Note: the PDK is modified. The flow below ran on ASAP7 with modified .lib files, in which the cells' delays, pin capacitances and power were randomly rescaled. The results are therefore not those of the original ASAP7. The other PDK files (.lef, .gds, wire RC) are unchanged.

$ cat src/rtl/hashtable_pkg.sv
// Shared request encoding for the hash-table pipeline: operation codes and the
// request record exchanged between the issue stage and the controller.
package hashtable_pkg;

  localparam logic [1:0] NOTHING = 2'b00;
  localparam logic [1:0] READ    = 2'b01;
  localparam logic [1:0] WRITE   = 2'b10;
  localparam logic [1:0] DELETE  = 2'b11;

  localparam int REQ_KEY_WIDTH  = 2;
  localparam int REQ_DATA_WIDTH = 32;

  typedef struct packed {
    logic [REQ_KEY_WIDTH-1:0]  key;
    logic [REQ_DATA_WIDTH-1:0] data;
    logic [1:0]                op;
  } req_t;

  // Writes and deletes modify table memory and can create read-after-write hazards.
  function automatic logic is_update(input logic [1:0] op);
    return (op == WRITE) || (op == DELETE);
  endfunction

endpackage

$ cat src/rtl/sync_fifo.sv
// Single-clock FIFO with occupancy count; push is ignored when full, pop when empty.
module sync_fifo #(
  parameter int WIDTH = 8,
  parameter int DEPTH = 4
) (
  input  logic                     clk,
  input  logic                     reset,
  input  logic                     push_i,
  input  logic                     pop_i,
  input  logic [WIDTH-1:0]         wdata_i,
  output logic [WIDTH-1:0]         rdata_o,
  output logic [$clog2(DEPTH):0]   count_o,
  output logic                     full_o,
  output logic                     empty_o
);

  localparam int AW    = $clog2(DEPTH);
  localparam int CNT_W = AW + 1;

  logic [WIDTH-1:0] mem_q [DEPTH];
  logic [AW-1:0]    wr_ptr_q, wr_ptr_d;
  logic [AW-1:0]    rd_ptr_q, rd_ptr_d;
  logic [CNT_W-1:0] count_q, count_d;
  logic             do_push, do_pop;

  assign full_o  = (count_q == CNT_W'(DEPTH));
  assign empty_o = (count_q == '0);
  assign do_push = push_i && !full_o;
  assign do_pop  = pop_i && !empty_o;
  assign rdata_o = mem_q[rd_ptr_q];
  assign count_o = count_q;

  always_comb begin
    wr_ptr_d = do_push ? wr_ptr_q + AW'(1) : wr_ptr_q;
    rd_ptr_d = do_pop  ? rd_ptr_q + AW'(1) : rd_ptr_q;
    count_d  = count_q;
    if (do_push && !do_pop) count_d = count_q + CNT_W'(1);
    if (do_pop && !do_push) count_d = count_q - CNT_W'(1);
  end

  always_ff @(posedge clk or posedge reset) begin
    if (reset) begin
      wr_ptr_q <= '0;
      rd_ptr_q <= '0;
      count_q  <= '0;
    end else begin
      wr_ptr_q <= wr_ptr_d;
      rd_ptr_q <= rd_ptr_d;
      count_q  <= count_d;
    end
  end

  // Storage needs no reset: the count alone decides what is valid.
  always_ff @(posedge clk) begin
    if (do_push) mem_q[wr_ptr_q] <= wdata_i;
  end

endmodule

$ cat src/rtl/request_issue_stage.sv
// Request issue stage: queues requests, issues table reads and presents each request
// to the controller one cycle later, stalling while a conflicting update is in flight.
module request_issue_stage
  import hashtable_pkg::*;
#(
  parameter int KEY_WIDTH           = 2,
  parameter int DATA_WIDTH          = 32,
  parameter int NUMBER_OF_TABLES    = 3,
  parameter int BUCKET_SIZE         = 1,
  parameter int HASH_TABLE_MAX_SIZE = 2,
  parameter int FIFO_DEPTH          = 4
) (
  input  logic                                                        clk,
  input  logic                                                        reset,
  input  logic                                                        req_valid_i,
  output logic                                                        req_ready_o,
  input  logic [KEY_WIDTH-1:0]                                        req_key_i,
  input  logic [DATA_WIDTH-1:0]                                       req_data_i,
  input  logic [1:0]                                                  req_op_i,
  output logic [KEY_WIDTH-1:0]                                        hash_key_o,
  input  logic [HASH_TABLE_MAX_SIZE*NUMBER_OF_TABLES-1:0]             hash_adr_i,
  output logic                                                        mem_rd_en_o,
  output logic [HASH_TABLE_MAX_SIZE*NUMBER_OF_TABLES-1:0]             mem_rd_adr_o,
  input  logic [(KEY_WIDTH+DATA_WIDTH)*BUCKET_SIZE*NUMBER_OF_TABLES-1:0] mem_content_i,
  input  logic [BUCKET_SIZE*NUMBER_OF_TABLES-1:0]                     mem_valid_i,
  output logic [KEY_WIDTH-1:0]                                        key_o,
  output logic [DATA_WIDTH-1:0]                                       data_o,
  output logic [1:0]                                                  op_o,
  output logic [HASH_TABLE_MAX_SIZE*NUMBER_OF_TABLES-1:0]             hash_adr_o,
  output logic [(KEY_WIDTH+DATA_WIDTH)*BUCKET_SIZE*NUMBER_OF_TABLES-1:0] read_out_content_o,
  output logic [BUCKET_SIZE*NUMBER_OF_TABLES-1:0]                     valid_flags_o,
  output logic [$clog2(FIFO_DEPTH):0]                                 fifo_count_o,
  output logic [15:0]                                                 stall_cnt_o
);

  localparam int ADR_W = HASH_TABLE_MAX_SIZE * NUMBER_OF_TABLES;
  localparam int REQ_W = KEY_WIDTH + DATA_WIDTH + 2;

  typedef struct packed {
    logic [KEY_WIDTH-1:0]  key;
    logic [DATA_WIDTH-1:0] data;
    logic [1:0]            op;
  } fifo_req_t;

  fifo_req_t        in_req, head;
  logic [REQ_W-1:0] head_w;
  logic             fifo_full, fifo_empty;
  logic             push, issue, hazard, adr_hit;

  logic                  s1_valid_q, s1_valid_d;
  logic [1:0]            s1_op_q, s1_op_d;
  logic [KEY_WIDTH-1:0]  s1_key_q, s1_key_d;
  logic [DATA_WIDTH-1:0] s1_data_q, s1_data_d;
  logic [ADR_W-1:0]      s1_adr_q, s1_adr_d;
  logic [15:0]           stall_cnt_q, stall_cnt_d;

  assign in_req      = '{key: req_key_i, data: req_data_i, op: req_op_i};
  assign req_ready_o = !fifo_full;
  assign push        = req_valid_i && req_ready_o && (req_op_i != NOTHING);
  assign head        = head_w;

  sync_fifo #(
    .WIDTH (REQ_W),
    .DEPTH (FIFO_DEPTH)
  ) u_fifo (
    .clk     (clk),
    .reset   (reset),
    .push_i  (push),
    .pop_i   (issue),
    .wdata_i (in_req),
    .rdata_o (head_w),
    .count_o (fifo_count_o),
    .full_o  (fifo_full),
    .empty_o (fifo_empty)
  );

  always_comb begin
    adr_hit = 1'b0;
    for (int i = 0; i < NUMBER_OF_TABLES; i++) begin
      if (hash_adr_i[i*HASH_TABLE_MAX_SIZE +: HASH_TABLE_MAX_SIZE] ==
          s1_adr_q[i*HASH_TABLE_MAX_SIZE +: HASH_TABLE_MAX_SIZE])
        adr_hit = 1'b1;
    end
  end

  // An update in S1 is written at the end of this cycle, so a matching read must wait one cycle.
  assign hazard = s1_valid_q && is_update(s1_op_q) && ((head.key == s1_key_q) || adr_hit);
  assign issue  = !fifo_empty && !hazard;

  assign hash_key_o   = fifo_empty ? '0 : head.key;
  assign mem_rd_en_o  = issue;
  assign mem_rd_adr_o = hash_adr_i;

  always_comb begin
    s1_valid_d  = issue;
    s1_op_d     = issue ? head.op   : NOTHING;
    s1_key_d    = issue ? head.key  : s1_key_q;
    s1_data_d   = issue ? head.data : s1_data_q;
    s1_adr_d    = issue ? hash_adr_i : s1_adr_q;
    stall_cnt_d = stall_cnt_q;
    if (!fifo_empty && hazard && (stall_cnt_q != 16'hFFFF))
      stall_cnt_d = stall_cnt_q + 16'd1;
  end

  always_ff @(posedge clk or posedge reset) begin
    if (reset) begin
      s1_valid_q  <= 1'b0;
      s1_op_q     <= NOTHING;
      s1_key_q    <= '0;
      s1_data_q   <= '0;
      s1_adr_q    <= '0;
      stall_cnt_q <= '0;
    end else begin
      s1_valid_q  <= s1_valid_d;
      s1_op_q     <= s1_op_d;
      s1_key_q    <= s1_key_d;
      s1_data_q   <= s1_data_d;
      s1_adr_q    <= s1_adr_d;
      stall_cnt_q <= stall_cnt_d;
    end
  end

  assign key_o              = s1_key_q;
  assign data_o             = s1_data_q;
  assign op_o               = s1_op_q;
  assign hash_adr_o         = s1_adr_q;
  assign read_out_content_o = mem_content_i;
  assign valid_flags_o      = mem_valid_i;
  assign stall_cnt_o        = stall_cnt_q;

endmodule
$ cat config.mk
export PLATFORM = asap7
export DESIGN_NAME = request_issue_stage
export DESIGN_NICKNAME = d
export VERILOG_FILES = /design/src/rtl/hashtable_pkg.sv /design/src/rtl/sync_fifo.sv /design/src/rtl/request_issue_stage.sv
export SDC_FILE = /design/constraint.sdc
export NUM_CORES = 1
export LEC_CHECK = 0
export BUFFER_PORTS_ARGS = -buffer_cell BUFx2_ASAP7_75t_R
export CAP_MARGIN = 10
export CORE_UTILIZATION = 50
export CORNER = WC
export DETAILED_ROUTE_END_ITERATION = 7
export PLACE_DENSITY = 0.87
export REMOVE_ABC_BUFFERS = 1
export SLEW_MARGIN = 10
export SYNTH_ARGS = -nofsm -noshare
export SYNTH_HDL_FRONTEND = slang
export SYNTH_SLANG_ARGS = --single-unit
export WC_NLDM_LIB_FILES = /design/modified/asap7sc7p5t_AO_RVT_SS_nldm_211120.lib /design/modified/asap7sc7p5t_INVBUF_RVT_SS_nldm_220122.lib /design/modified/asap7sc7p5t_OA_RVT_SS_nldm_211120.lib /design/modified/asap7sc7p5t_SIMPLE_RVT_SS_nldm_211120.lib /design/modified/asap7sc7p5t_SEQ_RVT_SS_nldm_220123.lib
$ cat constraint.sdc
# times in ps, capacitances in fF
create_clock -name clk -period 1198 [get_ports clk]
set_clock_uncertainty 20 [all_clocks]
set_input_delay 179.7 -clock clk [delete_from_list [all_inputs] [get_ports clk]]
set_output_delay 179.7 -clock clk [all_outputs]
set_load 1 [all_outputs]
$ cat asap7_excerpts/config.mk
# Some lines of asap7/config.mk
# The design's config.mk overrides what is set with ?=.
export DONT_USE_CELLS          = *x1p*_ASAP7* *xp*_ASAP7*
export DONT_USE_CELLS          += SDF* ICG*
export IO_PLACER_H             ?= M4
export IO_PLACER_V             ?= M5
export PLACE_DENSITY ?= 0.60
export MIN_ROUTING_LAYER       ?= M2
export MIN_CLK_ROUTING_LAYER   ?= M4
export MAX_ROUTING_LAYER       ?= M7
$ cat asap7_excerpts/tech.lef
# Some lines of asap7/lef/asap7_tech_1x_201209.lef
LAYER M2
  TYPE ROUTING ;
  DIRECTION HORIZONTAL ;
  WIDTH 0.018 ;
  PITCH 0.045 0.036 ;
END M2
LAYER M3
  TYPE ROUTING ;
  DIRECTION VERTICAL ;
  PITCH 0.036 ;
  WIDTH 0.018 ;
END M3
LAYER M4
  TYPE ROUTING ;
  DIRECTION HORIZONTAL ;
  PITCH 0.048 ;
  WIDTH 0.024 ;
END M4
LAYER M5
  TYPE ROUTING ;
  DIRECTION VERTICAL ;
  PITCH 0.048 ;
  WIDTH 0.024 ;
END M5
LAYER M6
  TYPE ROUTING ;
  DIRECTION HORIZONTAL ;
  PITCH 0.064 ;
  WIDTH 0.032 ;
END M6
LAYER M7
  TYPE ROUTING ;
  DIRECTION VERTICAL ;
  PITCH 0.064 ;
  WIDTH 0.032 ;
  TYPE ROUTING ;
  DIRECTION VERTICAL ;
END M7
# Some lines of asap7/lef/asap7sc7p5t_28_R_1x_220121a.lef
SITE asap7sc7p5t
  CLASS CORE ;
  SIZE 0.054 BY 0.270 ;
END asap7sc7p5t
$ cat asap7_excerpts/setRC.tcl
# Some lines of asap7/setRC.tcl
# kohm/um and fF/um, for estimates until the routed wires are extracted.
set_layer_rc -layer M2 -resistance 4.62311E-02 -capacitance 1.84542E-01
set_layer_rc -layer M3 -resistance 3.63251E-02 -capacitance 1.53955E-01
set_layer_rc -layer M4 -resistance 2.03083E-02 -capacitance 1.89434E-01
set_layer_rc -layer M5 -resistance 1.93005E-02 -capacitance 1.71593E-01
set_layer_rc -layer M6 -resistance 1.18619E-02 -capacitance 1.76146E-01
set_layer_rc -layer M7 -resistance 1.25311E-02 -capacitance 1.47030E-01
set_wire_rc -signal -resistance 3.23151E-02 -capacitance 1.73323E-01
set_wire_rc -clock -resistance 5.13971E-02 -capacitance 1.44549E-01
$ cat asap7_excerpts/modified/cells.lib
/* Modified .lib (not the original ASAP7 values) */
/* Excerpt of the modified library that the flow read. It holds, for a selection of cell families,
   the type with the most total area after synthesis. Some cells of the worst setup path after
   synthesis are included. Some of that path's arcs have their delay table, with only the index
   points near the path's slews and loads. Where several tables fit an arc's edges, the slowest sets
   its delay; tables that set no delay on this path are left out. The other tables are samples, cut
   to their first index points. All files have the units and conditions of the first. Other cells,
   attributes and tables are omitted. */
/* /design/modified/asap7sc7p5t_AO_RVT_SS_nldm_211120.lib (modified) */
library (asap7sc7p5t_AO_RVT_SS_nldm_211120) {
  delay_model : table_lookup;
  capacitive_load_unit (1,ff);
  leakage_power_unit : "1pW";
  time_unit : "1ps";
  voltage_unit : "1V";
  nom_voltage : 0.63;
  lu_table_template (delay_template_7x7_x1) {
    variable_1 : input_net_transition;
    variable_2 : total_output_net_capacitance;
  }
  cell (AO21x1_ASAP7_75t_R) {
    area : 0.08748;
    leakage_power () {
      value : 2776.29;
    }
    pin (Y) {
      direction : output;
      function : "(A1 * A2) + (B)";
      timing () {
        related_pin : "B";
        timing_sense : positive_unate;
        timing_type : combinational;
        when : "(!A1 * A2)";
        cell_fall (delay_template_7x7_x1) {
          index_1 ("10, 20");
          index_2 ("1.44, 2.88, 5.76");
          values ( \
            "29.3707, 35.6383, 47.0872", \
            "31.2317, 37.4994, 48.9496" \
          );
        }
      }
    }
    pin (A1) {
      direction : input;
      capacitance : 0.478491;
    }
    pin (A2) {
      direction : input;
      capacitance : 0.491274;
    }
    pin (B) {
      direction : input;
      capacitance : 0.492101;
    }
  }
  cell (AO22x1_ASAP7_75t_R) {
    area : 0.13122;
    pin (Y) {
      direction : output;
      function : "(A1 * A2) + (B1 * B2)";
      timing () {
        related_pin : "A1";
        timing_sense : positive_unate;
        timing_type : combinational;
        when : "(A2 * !B1 * B2)";
        cell_fall (delay_template_7x7_x1) {
          index_1 ("10, 20, 40");
          index_2 ("0.72, 1.44, 2.88");
          values ( \
            "30.9733, 34.9772, 41.6686", \
            "33.037, 37.0418, 43.7351", \
            "36.9855, 40.9836, 47.6744" \
          );
        }
      }
    }
    pin (A1) {
      direction : input;
      capacitance : 0.323096;
    }
    pin (A2) {
      direction : input;
      capacitance : 0.354031;
    }
    pin (B1) {
      direction : input;
      capacitance : 0.343923;
    }
    pin (B2) {
      direction : input;
      capacitance : 0.367704;
    }
  }
}
/* /design/modified/asap7sc7p5t_INVBUF_RVT_SS_nldm_220122.lib (modified) */
library (asap7sc7p5t_INVBUF_RVT_SS_nldm_211120) {
  lu_table_template (delay_template_7x7_x1) {
    variable_1 : input_net_transition;
    variable_2 : total_output_net_capacitance;
  }
  power_lut_template (power_template_7x7_x1) {
    variable_1 : input_transition_time;
    variable_2 : total_output_net_capacitance;
  }
  cell (BUFx2_ASAP7_75t_R) {
    area : 0.0729;
    leakage_power () {
      value : 2376.23;
    }
    pin (Y) {
      direction : output;
      function : "A";
      internal_power () {
        related_pin : "A";
        rise_power (power_template_7x7_x1) {
          index_1 ("5, 10, 20");
          index_2 ("1.44, 2.88");
          values ( \
            "0.0821604, 0.0859026", \
            "0.0810246, 0.0846414", \
            "0.0785256, 0.0815904" \
          );
        }
      }
    }
    pin (A) {
      direction : input;
      capacitance : 0.390005;
    }
  }
  cell (BUFx4f_ASAP7_75t_R) {
    area : 0.11664;
    pin (Y) {
      direction : output;
      function : "A";
      timing () {
        related_pin : "A";
        timing_sense : positive_unate;
        timing_type : combinational;
        cell_rise (delay_template_7x7_x1) {
          index_1 ("20, 40");
          index_2 ("2.88, 5.76, 11.52, 23.04");
          values ( \
            "18.4058, 21.7608, 27.8938, 39.8838", \
            "22.6844, 26.0388, 32.1653, 44.1727" \
          );
        }
      }
    }
    pin (A) {
      direction : input;
      capacitance : 0.730431;
    }
  }
  cell (INVx1_ASAP7_75t_R) {
    area : 0.04374;
    leakage_power () {
      value : 919.305;
    }
    pin (Y) {
      direction : output;
      function : "!A";
    }
    pin (A) {
      direction : input;
      capacitance : 0.607704;
    }
  }
  cell (INVx2_ASAP7_75t_R) {
    area : 0.05832;
    pin (Y) {
      direction : output;
      function : "!A";
      timing () {
        related_pin : "A";
        timing_sense : negative_unate;
        timing_type : combinational;
        cell_rise (delay_template_7x7_x1) {
          index_1 ("10, 20, 40");
          index_2 ("2.88, 5.76");
          values ( \
            "14.4446, 22.9862", \
            "17.8376, 26.3752", \
            "23.9595, 33.2713" \
          );
        }
      }
    }
    pin (A) {
      direction : input;
      capacitance : 1.16483;
    }
  }
}
/* /design/modified/asap7sc7p5t_OA_RVT_SS_nldm_211120.lib (modified) */
library (asap7sc7p5t_OA_RVT_SS_nldm_211120) {
  lu_table_template (delay_template_7x7_x1) {
    variable_1 : input_net_transition;
    variable_2 : total_output_net_capacitance;
  }
  cell (OA211x2_ASAP7_75t_R) {
    area : 0.11664;
    leakage_power () {
      value : 4893.49;
    }
    pin (Y) {
      direction : output;
      function : "(A1 * B * C) + (A2 * B * C)";
    }
    pin (A1) {
      direction : input;
      capacitance : 0.343914;
    }
    pin (A2) {
      direction : input;
      capacitance : 0.365866;
    }
    pin (B) {
      direction : input;
      capacitance : 0.277356;
    }
    pin (C) {
      direction : input;
      capacitance : 0.285119;
    }
  }
  cell (OAI21x1_ASAP7_75t_R) {
    area : 0.11664;
    pin (Y) {
      direction : output;
      function : "(!A1 * !A2) + (!B)";
      timing () {
        related_pin : "A2";
        timing_sense : negative_unate;
        timing_type : combinational;
        cell_rise (delay_template_7x7_x1) {
          index_1 ("20, 40");
          index_2 ("2.88, 5.76");
          values ( \
            "31.4105, 49.043", \
            "36.3575, 53.898" \
          );
        }
      }
    }
    pin (A1) {
      direction : input;
      capacitance : 0.781462;
    }
    pin (A2) {
      direction : input;
      capacitance : 0.664519;
    }
    pin (B) {
      direction : input;
      capacitance : 0.887346;
    }
  }
}
/* /design/modified/asap7sc7p5t_SIMPLE_RVT_SS_nldm_211120.lib (modified) */
library (asap7sc7p5t_SIMPLE_RVT_SS_nldm_211120) {
  lu_table_template (delay_template_7x7_x1) {
    variable_1 : input_net_transition;
    variable_2 : total_output_net_capacitance;
  }
  power_lut_template (power_template_7x7_x1) {
    variable_1 : input_transition_time;
    variable_2 : total_output_net_capacitance;
  }
  cell (AND3x1_ASAP7_75t_R) {
    area : 0.08748;
    leakage_power () {
      value : 2970.37;
    }
    pin (Y) {
      direction : output;
      function : "(A * B * C)";
      timing () {
        related_pin : "A";
        timing_sense : positive_unate;
        timing_type : combinational;
        cell_rise (delay_template_7x7_x1) {
          index_1 ("5, 10");
          index_2 ("0.72, 1.44, 2.88");
          values ( \
            "28.4794, 33.6603, 42.6482", \
            "29.5544, 34.7047, 43.7184" \
          );
        }
      }
    }
    pin (A) {
      direction : input;
      capacitance : 0.526721;
    }
    pin (B) {
      direction : input;
      capacitance : 0.490688;
    }
    pin (C) {
      direction : input;
      capacitance : 0.489929;
    }
  }
  cell (NAND2x1_ASAP7_75t_R) {
    area : 0.08748;
    leakage_power () {
      value : 1774.63;
    }
    pin (Y) {
      direction : output;
      function : "(!A) + (!B)";
      timing () {
        related_pin : "B";
        timing_sense : negative_unate;
        timing_type : combinational;
        cell_fall (delay_template_7x7_x1) {
          index_1 ("40, 80");
          index_2 ("1.44, 2.88, 5.76");
          values ( \
            "13.8228, 18.661, 26.5543", \
            "17.976, 24.6661, 34.5598" \
          );
        }
      }
    }
    pin (A) {
      direction : input;
      capacitance : 0.934148;
    }
    pin (B) {
      direction : input;
      capacitance : 0.933688;
    }
  }
  cell (NOR2x1_ASAP7_75t_R) {
    area : 0.08748;
    leakage_power () {
      value : 3638.31;
    }
    pin (Y) {
      direction : output;
      function : "(!A * !B)";
      timing () {
        related_pin : "A";
        timing_sense : negative_unate;
        timing_type : combinational;
        cell_rise (delay_template_7x7_x1) {
          index_1 ("5, 10");
          index_2 ("0.72, 1.44, 2.88");
          values ( \
            "12.1319, 16.1775, 24.1803", \
            "13.5518, 17.6274, 25.6632" \
          );
        }
      }
      internal_power () {
        related_pin : "B";
        rise_power (power_template_7x7_x1) {
          index_1 ("5, 10, 20");
          index_2 ("0.72, 1.44, 2.88");
          values ( \
            "0.105647, 0.107185, 0.108029", \
            "0.102815, 0.104659, 0.106202", \
            "0.10053, 0.10203, 0.104333" \
          );
        }
      }
    }
    pin (A) {
      direction : input;
      capacitance : 1.05303;
    }
    pin (B) {
      direction : input;
      capacitance : 1.07033;
    }
  }
  cell (OR4x1_ASAP7_75t_R) {
    area : 0.10206;
    leakage_power () {
      value : 2417.1;
    }
    pin (Y) {
      direction : output;
      function : "(A) + (B) + (C) + (D)";
      timing () {
        related_pin : "A";
        timing_sense : positive_unate;
        timing_type : combinational;
        cell_rise (delay_template_7x7_x1) {
          index_1 ("5, 10, 20");
          index_2 ("0.72, 1.44");
          values ( \
            "17.0132, 21.3199", \
            "18.6671, 22.9746", \
            "21.7876, 26.1041" \
          );
        }
      }
    }
    pin (A) {
      direction : input;
      capacitance : 0.515209;
    }
    pin (B) {
      direction : input;
      capacitance : 0.474188;
    }
    pin (C) {
      direction : input;
      capacitance : 0.470443;
    }
    pin (D) {
      direction : input;
      capacitance : 0.4882;
    }
  }
  cell (TIEHIx1_ASAP7_75t_R) {
    area : 0.04374;
    leakage_power () {
      value : 1.41065;
    }
    pin (H) {
      direction : output;
      function : "1";
    }
  }
  cell (XNOR2x2_ASAP7_75t_R) {
    area : 0.16038;
    leakage_power () {
      value : 4263.95;
    }
    pin (Y) {
      direction : output;
      function : "(A * B) + (!A * !B)";
    }
    pin (A) {
      direction : input;
      capacitance : 0.694687;
    }
    pin (B) {
      direction : input;
      capacitance : 0.661269;
    }
  }
  cell (XOR2x2_ASAP7_75t_R) {
    area : 0.16038;
    pin (Y) {
      direction : output;
      function : "(A * !B) + (!A * B)";
      timing () {
        related_pin : "A";
        timing_sense : positive_unate;
        timing_type : combinational;
        when : "!B";
        cell_fall (delay_template_7x7_x1) {
          index_1 ("5, 10, 20");
          index_2 ("1.44, 2.88");
          values ( \
            "32.6649, 37.2347", \
            "33.7173, 38.2856", \
            "36.0436, 40.611" \
          );
        }
      }
    }
    pin (A) {
      direction : input;
      capacitance : 0.652386;
    }
    pin (B) {
      direction : input;
      capacitance : 0.69389;
    }
  }
}
/* /design/modified/asap7sc7p5t_SEQ_RVT_SS_nldm_220123.lib (modified) */
library (asap7sc7p5t_SEQ_RVT_SS_nldm_220123) {
  lu_table_template (delay_template_7x7) {
    variable_1 : input_net_transition;
    variable_2 : total_output_net_capacitance;
  }
  power_lut_template (passive_power_template_7x1) {
    variable_1 : input_transition_time;
  }
  cell (DFFHQNx1_ASAP7_75t_R) {
    area : 0.2916;
    leakage_power () {
      value : 5824.24;
    }
    pin (QN) {
      direction : output;
      function : "IQN";
      timing () {
        related_pin : "CLK";
        timing_sense : non_unate;
        timing_type : rising_edge;
        cell_rise (delay_template_7x7) {
          index_1 ("5, 10");
          index_2 ("0.72, 1.44");
          values ( \
            "37.8914, 42.0941", \
            "38.8853, 43.0851" \
          );
        }
      }
    }
    pin (CLK) {
      direction : input;
      capacitance : 0.35731;
      internal_power () {
        when : "(!D * !QN)";
        fall_power (passive_power_template_7x1) {
          index_1 ("5, 10, 20");
          values ( \
            "0.383607, 0.381819, 0.378337" \
          );
        }
      }
    }
    pin (D) {
      direction : input;
      capacitance : 0.419781;
    }
    ff (IQN,IQNN) {
      clocked_on : "CLK";
      next_state : "!D";
    }
  }
}
Results with the modified .lib:
# --- Cells and area after synthesis, for the excerpt's cell types ---
synth_cell_usage:
  columns: ["lib_cell", "n", "total_area_um2"]
  rows:
  - ["DFFHQNx1", 144, 41.990]
  - ["BUFx2", 212, 15.455]
  - ["NOR2x1", 153, 13.384]
  - ["AO21x1", 148, 12.947]
  - ["OA211x2", 74, 8.631]
  - ["NAND2x1", 78, 6.823]
  - ["INVx1", 138, 6.036]
  - ["OR4x1", 41, 4.184]
  - ["XNOR2x2", 18, 2.887]
  - ["XOR2x2", 6, 0.962]
  - ["AND3x1", 7, 0.612]
  - ["OAI21x1", 5, 0.583]
  - ["AO22x1", 1, 0.131]
  - ["BUFx4f", 1, 0.117]
  - ["INVx2", 2, 0.117]
  - ["TIEHIx1", 1, 0.044]
  - ["types not in the excerpt (12)", 161, 34.350]
  - ["all cells", 1190, 149.255]

# --- Slew, load and delay along the worst setup path after synthesis ---
# Ideal clock, no wire load.
synth_launch:
  path_type: "input to output"
  port_arrival_ps: 179.7
synth_path_arcs:
  columns: ["lib_cell", "pins", "edge_in_out", "input_slew_ps", "output_load_fF", "arc_delay_ps"]
  rows:
  - ["XOR2x2", "A to Y", "fall to fall", 0.0, 0.32, 28.1]
  - ["AO22x1", "A1 to Y", "fall to fall", 10.9, 0.49, 29.9]
  - ["AO21x1", "B to Y", "fall to fall", 12.3, 1.81, 31.4]
  - ["OAI21x1", "A2 to Y", "fall to rise", 20.2, 3.72, 36.6]
  - ["NAND2x1", "B to Y", "rise to fall", 62.2, 2.68, 21.2]
  - ["INVx2", "A to Y", "fall to rise", 24.8, 3.33, 20.7]
  - ["BUFx4f", "A to Y", "rise to rise", 26.7, 5.78, 23.2]
synth_capture:
  arrival_ps: 370.7
  t_required_ps: 998.3
  slack_ps: 627.6

Results with the modified .lib:
==> summary.txt <==
Die
  – Row count: 63
  – Die Width: 19.3 µm
  – Die height: 19.3 µm
  – Total core area: 293 µm²
  – Initial Util: 0.509
  – Full die area: 372 µm²
  – IO Count: 326

Worst setup path
  – Crit Path Max Fanout: 134
  – Critical Path RT: 998 ps
  – Reg2reg start: u_fifo.rd_ptr_q[1]
  – Crit Path Class: flop to output pin
  – R2r setup slk: 591 ps
  – Critical path launch point: u_fifo.rd_ptr_q[1]
  – Startpoint type of the worst setup path: flop
  – Reg2reg path depth: 10
  – Arrival time worst endpoint: 552 ps
  – Kind of end point of the critical path: output pin

Synthesis
  – Top cell type's share of synthesized area: 0.281
  – YS warnings: 1
  – Post-Synthesis Cells: 1,190
  – Share of synthesized registers carrying an async set or reset: 0.314
  – Top cells by area, synth: DFFHQNx1 28%, DFFASRHQNx1 17%, BUFx2 10%
  – Most frequent cell after synthesis: BUFx2
  – Post-Syn Area per Cell: 0.125 µm²
  – Yosys reg bits: 210
  – Synth unique cells: 28
  – Synth cell count leaders: 212 x BUFx2, 153 x NOR2x1, 148 x AO21x1, 144 x DFFHQNx1, 138 x INVx1
  – Synth Cell Area: 149 µm²
  – Cell taking the most area after synthesis: DFFHQNx1
  – Synth Flop Type: DFFHQNx1
  – Sequential share of the synthesized area: 0.449

GRT
  – First-pass GRT wire length: 5410 µm
  – Overflow after GRT: 0
  – Vias in the first global route: 8,657
  – Largest net degree at the start of global routing: 135
  – GR Util All Layers: 0.121

Detailed routing
  – First drt pass iteration count: 5
  – Routed wire per std cell: 2.88 µm
  – Antenna-violating nets left: 0
  – Number of remaining DRC errors: 0
  – WL final: 3850 µm
  – Via/cell ratio: 7.29
  – Via count: 9,719
  – DRT iter0 DRCs: 243

STA
  – Final Setup Violations: 0
  – Unrepaired setup endpoints after global routing: no
  – Final Hold Viols: 0
  – Final period util: 0.628
  – Max Freq: 1330 MHz
  – Time the worst path needs with I/O delays and setup: 752 ps
  – Final Max Slew Viols: 0
  – Slew at the pin closest to its max-slew limit: 263 ps
  – Worst rel slew slack: 0.177
  – Setup TNS: 0 ps
  – Worst Slack Setup Final: 446 ps

Placement
  – Global placement routability congestion: 0.569
  – Pre-CTS WS: 539 ps
  – Placed insts: 1,280
  – Count of input and output buffers: 115
  – Detail Placement HPWL: 2710 µm

CTS
  – Longest Clk Path Bufs: 3
  – Worst-Skew Late Latency: 84 ps
  – TritonCTS clock tree: done
  – CTS hold repair buffers: 0
  – Clock slew seen by the registers of the worst setup and hold paths: 13 ps
  – Post-CTS sizing: 0
  – Root buf cell: BUFx4
  – Post-CTS Setup Inserts: 0
  – CTS sink count: 210
  – H-tree Lvls: 1
  – Num CTS Buffers: 28

Cells and area
  – # diodes: 0
  – Area growth, synth to finish: 4.48%
  – Multi-input gate area: 59.3 µm²
  – Layout net count: 1,336
  – Ratio of cells with drive above 1 in the final layout: 0.275
  – Fillers: 1,415
  – Register Area: 67.0 µm²
  – Finished Layout Cells: 1,334

Outcome
  – Status: finished, final reports clean

Pwr
  – Peak supply drop: 1580 µV
  – PD cells: 4890 nW/µm²
  – Lkg Pwr: 2840 nW

Job
  – Max-Cap Viols: 0

Min path
  – WHS Path Cells: 1
  – HP Start: key_o[1]
  – Worst min-delay path category: flop to flop
metrics by stage:
step | area, µm² | power (mW) | util | hold slack, ps
5_1_grt | 156 | 0.796 | 0.532 | 31.0
4_1_cts | 155 | 0.763 | 0.530 | 29.0
2_1_floorplan | 135 | 0.606 | - | 24.9
3_3_place_gp | 148 | 0.657 | 0.506 | 26.4
3_5_place_dp | 148 | 0.665 | 0.506 | 28.8
6_report | 156 | 0.762 | 0.532 | 28.4
cell type report:
type	count	share of cell area
repair buffers	127	0.0642
clock inverters	5	0.00196
well taps	126	0.0236
tie cells	66	0.0185
clock buffers	47	0.0423
flip-flops and latches	210	0.430
multi-input cells	613	0.380
inverters	140	0.0396
layer usage:
| metal | routed length [µm] | GRT usage | part of all wire | vias up |
|---|---|---|---|---|
| M3 | 1200 | 0.159 | 0.31 | 642 |
| M1 | - | - | - | 3620 |
| M6 | 241 | 0.0829 | 0.063 | 8 |
| M7 | 0 | 0 | 0 | - |
| M5 | 321 | 0.0557 | 0.083 | 114 |
| M4 | 895 | 0.126 | 0.23 | 265 |
| M2 | 1190 | 0.230 | 0.31 | 5070 |
power by group:
| group | total [mW] | switching (mW) | internal (mW) |
|---|---|---|---|
| sequential | 0.327 | 0.0598 | 0.266 |
| combinational | 0.339 | 0.174 | 0.163 |
| clock | 0.0972 | 0.0495 | 0.0475 |
layout by cell type (no fill, tap or decap), types with 7 or more instances in the layout:
| cell type | synthesis | layout |
|---|---|---|
| OA21x2 | 44 | 44 |
| NAND2x1 | 78 | 78 |
| OR3x1 | 20 | 20 |
| AO21x1 | 148 | 148 |
| OR4x1 | 41 | 41 |
| XNOR2x2 | 18 | 18 |
| INVx1 | 138 | 137 |
| BUFx2 | 212 | 122 |
| BUFx4f | 1 | 10 |
| DFFASRHQNx1 | 66 | 66 |
| NOR2x1 | 153 | 153 |
| DFFHQNx1 | 144 | 144 |
| OA211x2 | 74 | 74 |
| BUFx8 | 0 | 25 |
| BUFx3 | 12 | 8 |
| AND3x1 | 7 | 7 |
| TIEHIx1 | 1 | 66 |
state kept, by name, summed over array words and instances (netlist names), 2 cells and up:
register,flops
u_fifo.mem_q,144
stall_cnt_o,16
op_o,2
u_fifo.wr_ptr_q,2
u_fifo.rd_ptr_q,2
u_fifo.count_o,3
data_o,32
hash_adr_o,6
key_o,2
final timing paths:
path                                       to
hold reg to reg                      key_o[1]
hold / removal                       key_o[1]
min in group asynchronous       hash_adr_o[5]
setup / recovery                  mem_rd_en_o
max in group asynchronous  u_fifo.rd_ptr_q[0]
setup reg to reg                hash_adr_o[3]
critical path, stage by stage (launching register included):
cell	delay (ps)
DFFASRHQNx1	44
BUFx6f	55
INVx1	44
OA211x2	76
OR3x1	44
AOI22x1	25
OAI21x1	63
NAND2x1	38
INVx2	22
BUFx2	22
kinds of logic (layout without fill, tap and decap cells):
group	count (synthesis)	in the layout	synth area share
AO/OA/AOI/OAI	276	276	0.183
XOR/XNOR	25	25	0.0270
buffers and inverters	366	319	0.154
flip-flops	210	210	0.449
other	1	66	0.000293
AND/OR/NAND/NOR	312	312	0.187
(Power assumes the default switching activity.)
